<file path="config.mk">
export PLATFORM = asap7
export DESIGN_NAME = bindct_8pt_pipe
export DESIGN_NICKNAME = d
export VERILOG_FILES = /design/src/rtl/bindct_8pt_pipe.sv
export SDC_FILE = /design/constraint.sdc
export NUM_CORES = 1
export LEC_CHECK = 0
export BUFFER_PORTS_ARGS = -buffer_cell BUFx2_ASAP7_75t_R
export CELL_PAD_IN_SITES_DETAIL_PLACEMENT = 0
export CELL_PAD_IN_SITES_GLOBAL_PLACEMENT = 1
export CORE_MARGIN = 1.2
export CORE_UTILIZATION = 45
export CORNER = TC
export CTS_CLUSTER_SIZE = 20
export DETAILED_ROUTE_END_ITERATION = 10
export PLACE_DENSITY_LB_ADDON = 0.1
export REMOVE_ABC_BUFFERS = 1
export SLEW_MARGIN = 20
export SYNTH_ARGS = -nofsm -noshare
export SYNTH_HDL_FRONTEND = slang
export SYNTH_SLANG_ARGS = --single-unit
</file>
<file path="constraint.sdc">
# times in ps, capacitances in fF
create_clock -name clk -period 1320 [get_ports clk]
set_input_delay 198 -clock clk [delete_from_list [all_inputs] [get_ports clk]]
set_output_delay 198 -clock clk [all_outputs]
set_load 3 [all_outputs]
</file>
<file path="src/rtl/bindct_8pt_pipe.sv">
// bindct_8pt_pipe: 8-point binary (lifting) DCT. It has four register stages and a
// single pipeline enable driven by output backpressure.
// Ports:
//   clk, rst (synchronous, active-low)
//   in_valid/in_ready/x_in[0:7]   : input vector handshake; in_ready is combinational
//   out_valid/out_ready/y_out[0:7]: output coefficient handshake
//   sat_flag (sticky clip indicator), clr_sat (clears it; a new clip wins)
module bindct_8pt_pipe #(
  parameter int unsigned IN_WIDTH  = 8,
  parameter int unsigned OUT_WIDTH = 12,
  parameter int unsigned FRAC_BITS = 6,
  parameter int unsigned K1 = 26,
  parameter int unsigned K2 = 48,
  parameter int unsigned K3 = 26,
  parameter int unsigned K4 = 24,
  parameter int unsigned K5 = 12,
  parameter int unsigned K6 = 12,
  parameter int unsigned K7 = 51,
  parameter int unsigned K8 = 28
) (
  input  logic                        clk,
  input  logic                        rst,
  input  logic                        in_valid,
  output logic                        in_ready,
  input  logic signed [IN_WIDTH-1:0]  x_in [0:7],
  output logic                        out_valid,
  input  logic                        out_ready,
  output logic signed [OUT_WIDTH-1:0] y_out [0:7],
  output logic                        sat_flag,
  input  logic                        clr_sat
);
  localparam int unsigned IW = IN_WIDTH + 4;
  localparam int unsigned KW = 16;
  localparam int unsigned PW = IW + KW + 1;
  localparam int unsigned SW = (IW > OUT_WIDTH) ? IW : OUT_WIDTH;
  localparam logic signed [SW-1:0] OMAX = SW'((64'sd1 <<< (OUT_WIDTH - 1)) - 64'sd1);
  localparam logic signed [SW-1:0] OMIN = ~OMAX;

  // Lifting multiply: floor((v*k) / 2^FRAC_BITS), wrapped back to the datapath width
  function automatic logic signed [IW-1:0] mul_k(input logic signed [IW-1:0] v,
                                                 input int unsigned k);
    logic signed [PW-1:0] p;
    p = PW'(v) * $signed(PW'(k));
    p = p >>> FRAC_BITS;
    return p[IW-1:0];
  endfunction

  // Clip to the output range; MSB of the result flags a clip
  function automatic logic [OUT_WIDTH:0] sat_k(input logic signed [IW-1:0] v);
    logic signed [SW-1:0] ve;
    ve = SW'(v);
    if (ve > OMAX) return {1'b1, OMAX[OUT_WIDTH-1:0]};
    if (ve < OMIN) return {1'b1, OMIN[OUT_WIDTH-1:0]};
    return {1'b0, ve[OUT_WIDTH-1:0]};
  endfunction

  logic en;
  logic v1_q, v1_d, v2_q, v2_d, v3_q, v3_d;
  logic out_valid_q, out_valid_d, sat_flag_q, sat_flag_d;
  logic signed [IW-1:0] a_q [4], a_d [4], b_q [4], b_d [4];
  logic signed [IW-1:0] c_q [4], c_d [4];
  logic signed [IW-1:0] q1_q, q1_d, q2_q, q2_d, pb0_q, pb0_d, pb3_q, pb3_d;
  logic signed [IW-1:0] ev_q [4], ev_d [4];  // y0, y2, y4, y6
  logic signed [IW-1:0] e_q [4], e_d [4];
  logic signed [IW-1:0] raw [8];
  logic signed [OUT_WIDTH-1:0] y_q [8], y_d [8];

  // The whole pipe advances only when the output slot is free or being drained
  assign en        = !out_valid_q || out_ready;
  assign in_ready  = en;
  assign out_valid = out_valid_q;
  assign sat_flag  = sat_flag_q;
  assign y_out     = y_q;

  // Stage 1: butterflies
  always_comb begin : stage1
    v1_d = v1_q;
    a_d  = a_q;
    b_d  = b_q;
    if (en) begin
      v1_d = in_valid;
      if (in_valid) begin
        for (int i = 0; i < 4; i++) begin
          a_d[i] = IW'(x_in[i]) + IW'(x_in[7-i]);
          b_d[i] = IW'(x_in[i]) - IW'(x_in[7-i]);
        end
      end
    end
  end

  // Stage 2: even butterflies and the b1/b2 lifting pair
  always_comb begin : stage2
    logic signed [IW-1:0] t;
    t     = b_q[2] - mul_k(b_q[1], K1);
    v2_d  = v2_q;
    c_d   = c_q;
    q1_d  = q1_q;
    q2_d  = q2_q;
    pb0_d = pb0_q;
    pb3_d = pb3_q;
    if (en) begin
      v2_d = v1_q;
      if (v1_q) begin
        c_d[0] = a_q[0] + a_q[3];
        c_d[1] = a_q[1] + a_q[2];
        c_d[2] = a_q[1] - a_q[2];
        c_d[3] = a_q[0] - a_q[3];
        q1_d   = t;
        q2_d   = b_q[1] + mul_k(t, K2);
        pb0_d  = b_q[0];
        pb3_d  = b_q[3];
      end
    end
  end

  // Stage 3: even outputs and odd butterflies
  always_comb begin : stage3
    logic signed [IW-1:0] y0, y6;
    y0   = c_q[0] + c_q[1];
    y6   = c_q[2] - mul_k(c_q[3], K3);
    v3_d = v3_q;
    ev_d = ev_q;
    e_d  = e_q;
    if (en) begin
      v3_d = v2_q;
      if (v2_q) begin
        ev_d[0] = y0;
        ev_d[1] = c_q[3] + mul_k(y6, K4);
        ev_d[2] = (y0 >>> 1) - c_q[1];
        ev_d[3] = y6;
        e_d[0]  = pb0_q + q1_q;
        e_d[1]  = pb0_q - q1_q;
        e_d[2]  = pb3_q - q2_q;
        e_d[3]  = pb3_q + q2_q;
      end
    end
  end

  // Stage 4: odd lifting, saturation, output register and sticky clip flag
  always_comb begin : stage4
    logic [OUT_WIDTH:0] s;
    logic clip_any;
    raw[0] = ev_q[0];
    raw[2] = ev_q[1];
    raw[4] = ev_q[2];
    raw[6] = ev_q[3];
    raw[7] = mul_k(e_q[3], K5) - e_q[0];
    raw[1] = e_q[3] - mul_k(raw[7], K6);
    raw[5] = e_q[1] + mul_k(e_q[2], K7);
    raw[3] = e_q[2] - mul_k(raw[5], K8);
    clip_any    = 1'b0;
    y_d         = y_q;
    out_valid_d = out_valid_q;
    for (int k = 0; k < 8; k++) begin
      s = sat_k(raw[k]);
      clip_any = clip_any | s[OUT_WIDTH];
      if (en && v3_q) y_d[k] = s[OUT_WIDTH-1:0];
    end
    if (en) out_valid_d = v3_q;
    // Set has priority over clear
    sat_flag_d = clr_sat ? 1'b0 : sat_flag_q;
    if (en && v3_q && clip_any) sat_flag_d = 1'b1;
  end

  always_ff @(posedge clk) begin
    if (!rst) begin
      v1_q        <= 1'b0;
      v2_q        <= 1'b0;
      v3_q        <= 1'b0;
      out_valid_q <= 1'b0;
      sat_flag_q  <= 1'b0;
      a_q         <= '{default: '0};
      b_q         <= '{default: '0};
      c_q         <= '{default: '0};
      q1_q        <= '0;
      q2_q        <= '0;
      pb0_q       <= '0;
      pb3_q       <= '0;
      ev_q        <= '{default: '0};
      e_q         <= '{default: '0};
      y_q         <= '{default: '0};
    end else begin
      v1_q        <= v1_d;
      v2_q        <= v2_d;
      v3_q        <= v3_d;
      out_valid_q <= out_valid_d;
      sat_flag_q  <= sat_flag_d;
      a_q         <= a_d;
      b_q         <= b_d;
      c_q         <= c_d;
      q1_q        <= q1_d;
      q2_q        <= q2_d;
      pb0_q       <= pb0_d;
      pb3_q       <= pb3_d;
      ev_q        <= ev_d;
      e_q         <= e_d;
      y_q         <= y_d;
    end
  end

endmodule

</file>
<file path="asap7_excerpts/config.mk">
# From asap7/config.mk (excerpt)
# A value set with ?= is a default, which the design's own settings replace.
export DONT_USE_CELLS          = *x1p*_ASAP7* *xp*_ASAP7*
export DONT_USE_CELLS          += SDF* ICG*
export IO_PLACER_H             ?= M4
export IO_PLACER_V             ?= M5
export MIN_ROUTING_LAYER       ?= M2
export MIN_CLK_ROUTING_LAYER   ?= M4
export MAX_ROUTING_LAYER       ?= M7
</file>
<file path="asap7_excerpts/tech.lef">
# From asap7/lef/asap7_tech_1x_201209.lef (excerpt)
LAYER M1
  TYPE ROUTING ;
  DIRECTION VERTICAL ;
  PITCH 0.036 ;
  WIDTH 0.018 ;
END M1
LAYER M2
  TYPE ROUTING ;
  DIRECTION HORIZONTAL ;
  WIDTH 0.018 ;
  PITCH 0.045 0.036 ;
END M2
LAYER M3
  TYPE ROUTING ;
  DIRECTION VERTICAL ;
  PITCH 0.036 ;
  WIDTH 0.018 ;
END M3
LAYER M4
  TYPE ROUTING ;
  DIRECTION HORIZONTAL ;
  PITCH 0.048 ;
  WIDTH 0.024 ;
END M4
LAYER M5
  TYPE ROUTING ;
  DIRECTION VERTICAL ;
  PITCH 0.048 ;
  WIDTH 0.024 ;
END M5
LAYER M6
  TYPE ROUTING ;
  DIRECTION HORIZONTAL ;
  PITCH 0.064 ;
  WIDTH 0.032 ;
END M6
LAYER M7
  TYPE ROUTING ;
  DIRECTION VERTICAL ;
  PITCH 0.064 ;
  WIDTH 0.032 ;
  TYPE ROUTING ;
  DIRECTION VERTICAL ;
END M7
# From asap7/lef/asap7sc7p5t_28_R_1x_220121a.lef (excerpt)
SITE asap7sc7p5t
  CLASS CORE ;
  SIZE 0.054 BY 0.270 ;
END asap7sc7p5t
</file>
<file path="asap7_excerpts/setRC.tcl">
# From asap7/setRC.tcl (excerpt)
# kohm/um and fF/um, for estimates until the routed wires are extracted.
set_layer_rc -layer M2 -resistance 4.62311E-02 -capacitance 1.84542E-01
set_layer_rc -layer M3 -resistance 3.63251E-02 -capacitance 1.53955E-01
set_layer_rc -layer M4 -resistance 2.03083E-02 -capacitance 1.89434E-01
set_layer_rc -layer M5 -resistance 1.93005E-02 -capacitance 1.71593E-01
set_layer_rc -layer M6 -resistance 1.18619E-02 -capacitance 1.76146E-01
set_layer_rc -layer M7 -resistance 1.25311E-02 -capacitance 1.47030E-01
set_wire_rc -signal -resistance 3.23151E-02 -capacitance 1.73323E-01
set_wire_rc -clock -resistance 5.13971E-02 -capacitance 1.44549E-01
</file>
<file path="asap7_excerpts/cells.lib">
/* Parts of the Liberty data used for synthesis and timing (excerpt, values as in the source). It
   holds, for a selection of cell families, the type with the most total area after synthesis (run
   1). Some cells of the worst setup path after synthesis (run 1) are included. Delay tables are
   given for some arcs of that path. All files have the units and conditions of the first.
   Everything else is left out. */
/* asap7/lib/NLDM/asap7sc7p5t_OA_RVT_TT_nldm_211120.lib.gz */
library (asap7sc7p5t_OA_RVT_TT_nldm_211120) {
  delay_model : table_lookup;
  capacitive_load_unit (1,ff);
  leakage_power_unit : "1pW";
  time_unit : "1ps";
  voltage_unit : "1V";
  nom_temperature : 25;
  nom_voltage : 0.7;
  operating_conditions (PVT_0P7V_25C) {
    process : 1;
    temperature : 25;
    voltage : 0.7;
  }
  cell (OA211x2_ASAP7_75t_R) {
    area : 0.11664;
    leakage_power () {
      value : 158.446;
    }
    pin (Y) {
      direction : output;
      function : "(A1 * B * C) + (A2 * B * C)";
    }
    pin (A1) {
      direction : input;
      capacitance : 0.488092;
    }
    pin (A2) {
      direction : input;
      capacitance : 0.516908;
    }
    pin (B) {
      direction : input;
      capacitance : 0.393812;
    }
    pin (C) {
      direction : input;
      capacitance : 0.404454;
    }
  }
}
/* asap7/lib/NLDM/asap7sc7p5t_SEQ_RVT_TT_nldm_220123.lib */
library (asap7sc7p5t_SEQ_RVT_TT_nldm_220123) {
  cell (DFFHQNx1_ASAP7_75t_R) {
    area : 0.2916;
    leakage_power () {
      value : 229.737;
    }
    pin (QN) {
      direction : output;
      function : "IQN";
    }
    pin (CLK) {
      direction : input;
      capacitance : 0.474736;
    }
    pin (D) {
      direction : input;
      capacitance : 0.558822;
    }
    ff (IQN,IQNN) {
      clocked_on : "CLK";
      next_state : "!D";
    }
  }
}
/* asap7/lib/NLDM/asap7sc7p5t_SIMPLE_RVT_TT_nldm_211120.lib.gz */
library (asap7sc7p5t_SIMPLE_RVT_TT_nldm_211120) {
  lu_table_template (delay_template_7x7_x1) {
    variable_1 : input_net_transition;
    variable_2 : total_output_net_capacitance;
  }
  cell (FAx1_ASAP7_75t_R) {
    area : 0.20412;
    leakage_power () {
      value : 212.189;
    }
    pin (CON) {
      direction : output;
      function : "(!A * !B) + (!A * !CI) + (!B * !CI)";
    }
    pin (SN) {
      direction : output;
      function : "(A * B * !CI) + (A * !B * CI) + (!A * B * CI) + (!A * !B * !CI)";
    }
    pin (A) {
      direction : input;
      capacitance : 1.82696;
    }
    pin (B) {
      direction : input;
      capacitance : 1.99671;
    }
    pin (CI) {
      direction : input;
      capacitance : 1.49446;
    }
  }
  cell (NAND3x1_ASAP7_75t_R) {
    area : 0.16038;
    pin (Y) {
      direction : output;
      function : "(!A) + (!B) + (!C)";
      timing () {
        related_pin : "B";
        timing_sense : negative_unate;
        timing_type : combinational;
        cell_rise (delay_template_7x7_x1) {
          index_1 ("5, 10, 20, 40, 80, 160, 320");
          index_2 ("0.72, 1.44, 2.88, 5.76, 11.52, 23.04, 46.08");
          values ( \
            "12.3234, 15.3164, 21.1702, 32.6901, 55.561, 101.197, 192.364", \
            "13.9522, 16.9927, 22.8846, 34.4441, 57.318, 102.925, 194.118", \
            "17.5412, 20.597, 26.4551, 37.9972, 61.0096, 106.572, 197.652", \
            "23.6048, 27.4735, 33.9196, 45.5237, 68.3281, 114.505, 205.377", \
            "32.4495, 37.5574, 46.3341, 60.4061, 83.6581, 129.042, 219.714", \
            "45.3231, 52.1617, 63.9104, 83.2583, 112.922, 159.861, 249.622", \
            "64.6074, 73.8031, 90.1958, 115.506, 156.452, 217.537, 311.39" \
          );
        }
      }
    }
    pin (A) {
      direction : input;
      capacitance : 1.29358;
    }
    pin (B) {
      direction : input;
      capacitance : 1.26033;
    }
    pin (C) {
      direction : input;
      capacitance : 1.208;
    }
  }
  cell (NOR2x1_ASAP7_75t_R) {
    area : 0.08748;
    pin (Y) {
      direction : output;
      function : "(!A * !B)";
      timing () {
        related_pin : "B";
        timing_sense : negative_unate;
        timing_type : combinational;
        cell_fall (delay_template_7x7_x1) {
          index_1 ("5, 10, 20, 40, 80, 160, 320");
          index_2 ("0.72, 1.44, 2.88, 5.76, 11.52, 23.04, 46.08");
          values ( \
            "7.43746, 9.9339, 14.7059, 24.0768, 42.7838, 80.1094, 154.764", \
            "9.06089, 11.5417, 16.4448, 25.7787, 44.5342, 81.8424, 156.466", \
            "11.6821, 14.8341, 19.867, 29.299, 48.0189, 85.2409, 159.968", \
            "15.2783, 19.5744, 26.2043, 36.3938, 55.0684, 92.5107, 166.811", \
            "20.1884, 25.9605, 35.1044, 48.7026, 69.7167, 107.044, 181.205", \
            "26.9752, 34.8514, 47.2917, 66.0905, 94.0984, 135.964, 210.14", \
            "36.3657, 47.0843, 63.6853, 89.4632, 127.108, 184.665, 268.804" \
          );
        }
      }
    }
    pin (A) {
      direction : input;
      capacitance : 1.00136;
    }
    pin (B) {
      direction : input;
      capacitance : 1.01718;
    }
  }
  cell (XNOR2x2_ASAP7_75t_R) {
    area : 0.16038;
    leakage_power () {
      value : 236.537;
    }
    pin (Y) {
      direction : output;
      function : "(A * B) + (!A * !B)";
    }
    pin (A) {
      direction : input;
      capacitance : 0.972655;
    }
    pin (B) {
      direction : input;
      capacitance : 0.940348;
    }
  }
}
</file>
The excerpt's cells in the synthesized netlist (run 1)
cells by type
  cell type                      count  area (um2)
  DFFHQNx1                       338    98.561
  OA211x2                        355    41.407
  FAx1                           186    37.966
  XNOR2x2                        192    30.793
  NOR2x1                         67     5.861
  NAND3x1                        7      1.123
  types not in the excerpt (42)  1930   164.725
  all cells                      3075   380.436

Worst setup path after synthesis (run 1), arc by arc
OpenSTA, ideal clock, no wires.

start of the path
  kind = register to register
  launch clock arrival = 0.0 ps

arcs
  cell type          timing arc  edges         input slew (ps)  fanout  output load (fF)  cell delay (ps)
  DFFHQNx1           CLK to QN   rise to fall  0.0              6       4.06              62.3
  INVx1              A to Y      fall to rise  42.4             4       2.44              26.5
  BUFx2              A to Y      rise to rise  31.4             10      7.84              38.9
  OA21x2             A2 to Y     rise to rise  38.1             1       0.56              27.7
  AO21x1             B to Y      rise to rise  9.2              1       0.94              16.2
  XNOR2x2            B to Y      rise to fall  13.3             1       1.49              36.6
  FAx1               CI to SN    fall to rise  12.2             5       4.74              107.9
  NOR2x1             B to Y      rise to fall  137.4            1       0.59              23.7
  OR3x1              A to Y      fall to fall  27.3             3       2.10              38.0
  AO21x1             B to Y      fall to fall  21.3             2       1.10              26.5
  AND2x2             B to Y      fall to fall  12.4             1       0.84              20.3
  XNOR2x2            B to Y      fall to fall  8.4              1       2.00              28.4
  [... 14 more ...]  n/a         n/a           n/a              n/a     n/a               n/a
  AO221x1            B2 to Y     fall to fall  29.4             1       1.21              36.8
  NAND3x1            B to Y      fall to rise  15.6             1       1.10              17.6
  AO31x2             A1 to Y     rise to rise  23.1             2       1.55              26.0
  AND4x1             D to Y      rise to rise  13.9             1       1.05              33.0
  OAI22x1            A1 to Y     rise to fall  18.0             5       4.26              23.7
  OA211x2            A2 to Y     fall to fall  34.4             1       0.44              37.9
  AO221x1            A2 to Y     fall to fall  12.1             1       0.85              31.9
  AO211x2            A2 to Y     fall to fall  13.1             3       2.17              27.7
  OR2x2              B to Y      fall to fall  13.2             2       2.10              26.7
  MAJx2              B to Y      fall to fall  13.4             2       1.47              31.1
  OA211x2            A2 to Y     fall to fall  12.6             1       0.88              32.1
  AOI211x1           B to Y      fall to rise  13.7             1       0.56              14.2

at the end point
  arrival = 1252.0 ps
  data required time = 1298.7 ps
  path slack = 46.7 ps

==> results of run 1 <==
[layout by cell type (no fill, tap or decap), drive strengths merged, types with 3 or more instances in the layout]
master and count:
INV 518, OA211 355, DFFHQN 338, NAND2 283, BUF 240, XNOR2 193
FA 186, AO21 183, MAJ 125, OR3 108, OA21 90, AND2 84
NOR2 67, XOR2 61, AND3 54, OAI21 30, OR2 23, AND4 22
OR4 19, AO221 18, AOI21 17, OA22 11, AO32 11, AO211 11
OAI22 9, AOI211 7, NAND3 7, AOI22 6, AO31 6, OA222 4
OA31 4, OR5 4, CKINVDC 3
[metrics by stage]
| stage | hold WS [ps] | total power (µW) | TNS, ps | util | worst slack [ps] |
|---|---|---|---|---|---|
| 2_1_floorplan | 64.46 | 1430 | -55.84 | - | -23.89 |
| 3_3_place_gp | 72.78 | 1568 | 0 | 0.4638 | 47.26 |
| 3_5_place_dp | 72.91 | 1573 | 0 | 0.4638 | 32.65 |
| 4_1_cts | 73.00 | 1805 | 0 | 0.4741 | 31.48 |
| 5_1_grt | 74.59 | 1872 | 0 | 0.4755 | 0.5702 |
| 6_report | 72.69 | 1799 | 0 | 0.4755 | 41.08 |
[area by class of cell]
| cell class | instances | area share |
|---|---|---|
| multi-input cells | 2010 | 0.6115 |
| flip-flops and latches | 338 | 0.2474 |
| inverters | 515 | 0.05673 |
| repair buffers | 212 | 0.04282 |
| well taps | 268 | 0.01962 |
| clock buffers | 28 | 0.01859 |
| clock inverters | 6 | 0.003184 |
| tie cells | 1 | 0.0001098 |
[path summary, 6_finish.rpt]
path                                             start                     end  slack (ps)
worst min-delay path            y_out[58]$_SDFFE_PN0P_  y_out[58]$_SDFFE_PN0P_          73
worst min register to register  y_out[58]$_SDFFE_PN0P_  y_out[58]$_SDFFE_PN0P_          73
worst max register to register    e_q[18]$_SDFFE_PN0P_  y_out[58]$_SDFFE_PN0P_          41
worst max-delay path              e_q[18]$_SDFFE_PN0P_  y_out[58]$_SDFFE_PN0P_          41
[power by group]
part	total, µW	internal, µW	switching [µW]	leakage (µW)
Combinational	1190	589	603	0.250
Clock	235	120	115	0.0123
Sequential	370	340	30.0	0.0756
Total	1800	1050	749	0.338
[worst max-delay path: cells and delay by family (launching register included)]
family                   cells  cell delay, ps
buffers and inverters        3             116
adder cells (fa/ha/maj)      4             236
AND/OR/NAND/NOR             11             416
AO/OA/AOI/OAI               12             364
XOR/XNOR                     1              29
flip-flops                   1              88
[repair_timing]
item	CTS	global route
gates resized for setup	0	0
setup buffers	0	3
setup endpoints to repair	0	3
[kinds of logic (layout without fill, tap and decap cells)]
kind of cell             after synthesis  in the layout  share of synthesized area
flip-flops                           338            338                     0.2591
XOR/XNOR                             254            254                     0.1071
other                                  1              1                  0.0001150
AND/OR/NAND/NOR                      675            675                     0.1595
AO/OA/AOI/OAI                        770            770                     0.2308
adder cells (fa/ha/maj)              311            311                     0.1429
buffers and inverters                726            761                     0.1005
[registers in the layout, indices dropped and copies added, names as in the netlist, 9 cells and up]
name and count:
a_q 35, b_q 33, c_q 38, e_q 46, ev_q 48, pb0_q 9, pb3_q 9, q1_q 10
q2_q 10, y_out 96
[per-layer routing]
metal	GRT usage	up-vias	wire, µm
M1	-	9851	-
M2	0.2450	14890	3505
M3	0.1978	1083	4046
M4	0.01793	128	559
M5	0.01447	2	165
M6	0	0	3
M7	0	-	0
==> out/metrics.cfg, run 1 <==
[yosys]
ys_seq_area_frac = 0.2591
syn-instance-count = 3075
ys_seq_elements = 338
postSynthAreaPerCell_um2 = 0.1237
ys_top_cells_by_area = DFFHQNx1 26%, OA211x2 11%, FAx1 10%
yosysWarnings = 1
synth.top_cells.by_count = 511 x INVx1, 355 x OA211x2, 338 x DFFHQNx1
yosysTopAreaCellShare = 0.2591
ys_types = 48
async_reset_ff_frac = 0
synth_top_cell_by_area = DFFHQNx1
synth_area_um2 = 380.4
synth_most_common_cell = INVx1
synthFlopType = DFFHQNx1

[timing]
slew-limit-headroom = 0.2811
post-route-min-period_ps = 1279
fin_skew_ps = 10.13
setup_viol = 0
slew_viol_final = 0
worst_slew_pin_slew_ps = 230.1
max_freq_ghz = 0.7819
rsz0062_at_grt = no
post-route-period-util = 0.9689
finalHoldViolations = 0

[worst_setup_path]
worstSetupPathType = reg2reg
path_max_fanout = 13
arrival_ps = 1357
ff2ff_path_depth = 31
critical-path-max-stage-delay_ps = 116
end_kind = flip-flop
worstSetupStartpointType = flip-flop
cp_slowest_cell = FAx1
critPathRequiredTime_ps = 1398

[drt]
postRouteAntennaNets = 0
drtIter0Drc = 679
drcViolationCount = 0
wl_mm = 8.281
viasPerCell = 7.683
dr.pass1.iters = 4
num_vias = 25950
avgRoutedWirePerCell_um = 2.451

[floorplanning]
die_w_um = 31.48
dieArea_um2 = 990.7
start_util = 0.4541
dieHeight_um = 31.48
core_um2 = 837.8
pin_count = 168
placementRows = 107

[clocking]
insertion_delay_ps = 96
cts_tree = built
cts-root-buf = BUFx8
clkSlewWorstSetupHoldPaths_ps = 16
clk_path_buf_depth = 3
cts_buffers = 22
htreeDepth = 1
ctsHoldBuffers = 0
cts_num_sinks = 338

[global_routing]
grt_usage = 0.09783
grt_pass1_vias = 23790
grt_pass1_wl_mm = 12.82
grt_overflow_total = 0
grt_max_degree = 220

[layout]
fin_area_um2 = 398.4
multi_input_area_um2 = 243.6
fin_nets = 3355
finalNonFillerCells = 3378
layout.area.seq_um2 = 98.56
drive_gt1_frac = 0.3939
diodes = 0
synthToLayoutAreaGrowth_pct = 4.710
nFillCells = 4433

[run_status]
status = complete, no violations

[pwr]
irDropWorstVdd_mv = 1.666
p_leak_uw = 0.3382
cellPowerDensity_nw_per_um2 = 4515

[hold_path]
hold_path_depth = 2
min_path_type = reg2reg

[flow_run]
maxCapViolCount = 0

[place]
post-place-cells = 3339
port_buffers = 165
placed_area_um2 = 388.5
dp_hpwl_mm = 6.326
gp_congestion = 0.5854

(Power assumes the default switching activity.)
==> run 2: changes to the inputs <==
CAP_MARGIN = 40   (was unset)
CORE_ASPECT_RATIO = 1.2   (was unset)
==> run 2 against run 1 <==
- first-iteration DRC count grew 29%
- die area is essentially flat
- flip-flop and latch count is the same
- critical path depth grew 4
- critical path type unchanged
- largest cell class unchanged
==> out/metrics.cfg, run 2 (synthesized netlist as in run 1, its figures left out) <==
[run_status]
status = complete, no violations  ; unchanged

[layout]
largest_register_ffs = 96  ; unchanged
nFillCells = 4343  ; was 4,433
fin_util = 0.4768  ; was 0.4755
fin_nets = 3356  ; was 3,355
diodes = 0  ; unchanged
drive_gt1_frac = 0.3936  ; was 0.3939
synthToLayoutAreaGrowth_pct = 4.756  ; was 4.710%
most-common-layout-cells = 510 x INVx1, 355 x OA211x2, 338 x DFFHQNx1  ; unchanged
finalNonFillerCells = 3400  ; was 3,378
layout_commonest_cell = INVx1  ; unchanged

[floorplanning]
start_util = 0.4551  ; was 0.4541
dieHeight_um = 34.25  ; was 31.48 µm
core_um2 = 835.9  ; was 837.8 µm²
pin_count = 168  ; unchanged
placementRows = 117  ; was 107
dieArea_um2 = 991.3  ; was 990.7 µm²
die_w_um = 28.94  ; was 31.48 µm

[timing]
whs_ps = 67.63  ; was 72.69 ps
slew-limit-headroom = 0.2650  ; was 0.2811
finalHoldViolations = 0  ; unchanged
post-route-min-period_ps = 1268  ; was 1279 ps
setup_tns_ps = 0  ; unchanged
slew_viol_final = 0  ; unchanged
max_freq_ghz = 0.7888  ; was 0.7819 GHz
worst_slew_pin_slew_ps = 235.2  ; was 230.1 ps
setup_viol = 0  ; unchanged
fin_skew_ps = 12.04  ; was 10.13 ps
setup_slack_ps = 52.25  ; was 41.08 ps
rsz0062_at_grt = no  ; unchanged
post-route-period-util = 0.9604  ; was 0.9689

[worst_setup_path]
worstSetupStartpointType = flip-flop  ; unchanged
cp_slowest_cell = FAx1  ; unchanged
r2r_setup_slack_ps = 52  ; was 41 ps
r2r_end = y_out[58]$_SDFFE_PN0P_  ; unchanged
critical-path-max-stage-delay_ps = 96  ; was 116 ps
startpoint = e_q[16]$_SDFFE_PN0P_  ; was e_q[18]$_SDFFE_PN0P_
reg2reg_from = e_q[16]$_SDFFE_PN0P_  ; was e_q[18]$_SDFFE_PN0P_
path_max_fanout = 10  ; was 13
crit_path_end = y_out[58]$_SDFFE_PN0P_  ; unchanged
worstSetupPathType = reg2reg  ; unchanged
arrival_ps = 1344  ; was 1357 ps
ff2ff_path_depth = 35  ; was 31
critPathRequiredTime_ps = 1396  ; was 1398 ps
end_kind = flip-flop  ; unchanged

[clocking]
cts_num_sinks = 338  ; unchanged
postCtsSetupRepairBufs = 0  ; unchanged
cts_resized = 0  ; unchanged
clkSlewWorstSetupHoldPaths_ps = 19  ; was 16 ps
cts-root-buf = BUFx8  ; unchanged
htreeDepth = 1  ; unchanged
insertion_delay_ps = 99  ; was 96 ps
cts_tree = built  ; unchanged
ctsHoldBuffers = 0  ; unchanged
clk_path_buf_depth = 3  ; unchanged
cts_buffers = 21  ; was 22

[pwr]
p_leak_uw = 0.3394  ; was 0.3382 µW
cellPowerDensity_nw_per_um2 = 4463  ; was 4515 nW/µm²
irDropWorstVdd_mv = 2.669  ; was 1.666 mV

[hold_path]
min-delay-start = y_out[58]$_SDFFE_PN0P_  ; unchanged
min_path_type = reg2reg  ; unchanged

[drt]
num_vias = 25690  ; was 25,950
viasPerCell = 7.557  ; was 7.683
drtIter0Drc = 876  ; was 679
postRouteAntennaNets = 0  ; unchanged
dr.pass1.iters = 6  ; was 4
wl_mm = 8.005  ; was 8.281 mm
avgRoutedWirePerCell_um = 2.354  ; was 2.451 µm
drcViolationCount = 0  ; unchanged

[flow_run]
maxCapViolCount = 0  ; unchanged

[global_routing]
grt_max_degree = 110  ; was 220
grt_usage = 0.09484  ; was 0.09783
grt_pass1_vias = 23770  ; was 23,790
grt_pass1_wl_mm = 12.52  ; was 12.82 mm
grt_overflow_total = 0  ; unchanged

[place]
port_buffers = 165  ; unchanged
dp_hpwl_mm = 6.213  ; was 6.326 mm
gp_congestion = 0.5876  ; was 0.5854
post-place-cells = 3369  ; was 3,339
dpl_worst_slack_ps = 56.30  ; was 32.65 ps

[run 2: cell count changes in the layout (fill, tap and decap cells not counted), sizes merged]
cell / previous run / this run
CKINVDC: 3 / 0
[run 2: worst min-delay path by stage]
stage                                   endpoint  slack, ps  cells past startpoint
final                     y_out[58]$_SDFFE_PN0P_         68                      2
after global placement    y_out[58]$_SDFFE_PN0P_         68                      2
after detailed placement  y_out[58]$_SDFFE_PN0P_         68                      2
after global routing      y_out[58]$_SDFFE_PN0P_         70                      2
after CTS                 y_out[58]$_SDFFE_PN0P_         68                      2
after floorplan           y_out[58]$_SDFFE_PN0P_         64                      2
[run 2: metal layers]
layer	up-vias	routed length, µm	GRT usage
M1	9845	-	-
M2	14740	3222	0.2261
M3	1000	4114	0.2025
M4	111	537	0.01672
M5	0	130	0.01255
M6	0	0	0
M7	-	0	0
[run 2: final cells by class]
type | count | area (µm²) | area share
multi-input combinational | 2010 | 243.7 | 0.6114
sequential | 338 | 98.56 | 0.2473
inverter | 515 | 22.60 | 0.05671
timing repair buffer | 214 | 17.70 | 0.04441
tap | 293 | 8.544 | 0.02144
clock buffer | 26 | 7.100 | 0.01782
clock inverter | 3 | 0.3208 | 0.0008049
tie | 1 | 0.04374 | 0.0001098
[run 2: worst max-delay path: cells and delay by family (launching register included)]
family	cells	cell delay [ps]
xor+xnor	4	130
buf+inv	4	101
flops	1	84
compound gates	12	361
simple gates	10	290
fa+ha+maj	5	273
[run 2: report_power, final]
| part | internal [µW] | switching (µW) |
|---|---|---|
| clock network | 114 | 110 |
| logic | 588 | 596 |
| registers | 340 | 30.4 |
[run 2: metrics by stage]
step | power, µW | instance area [µm²]
6_report | 1779 | 398.5
5_1_grt | 1849 | 398.5
4_1_cts | 1787 | 397.7
3_5_place_dp | 1568 | 390.3
3_3_place_gp | 1558 | 389.4
2_1_floorplan | 1430 | 364.8
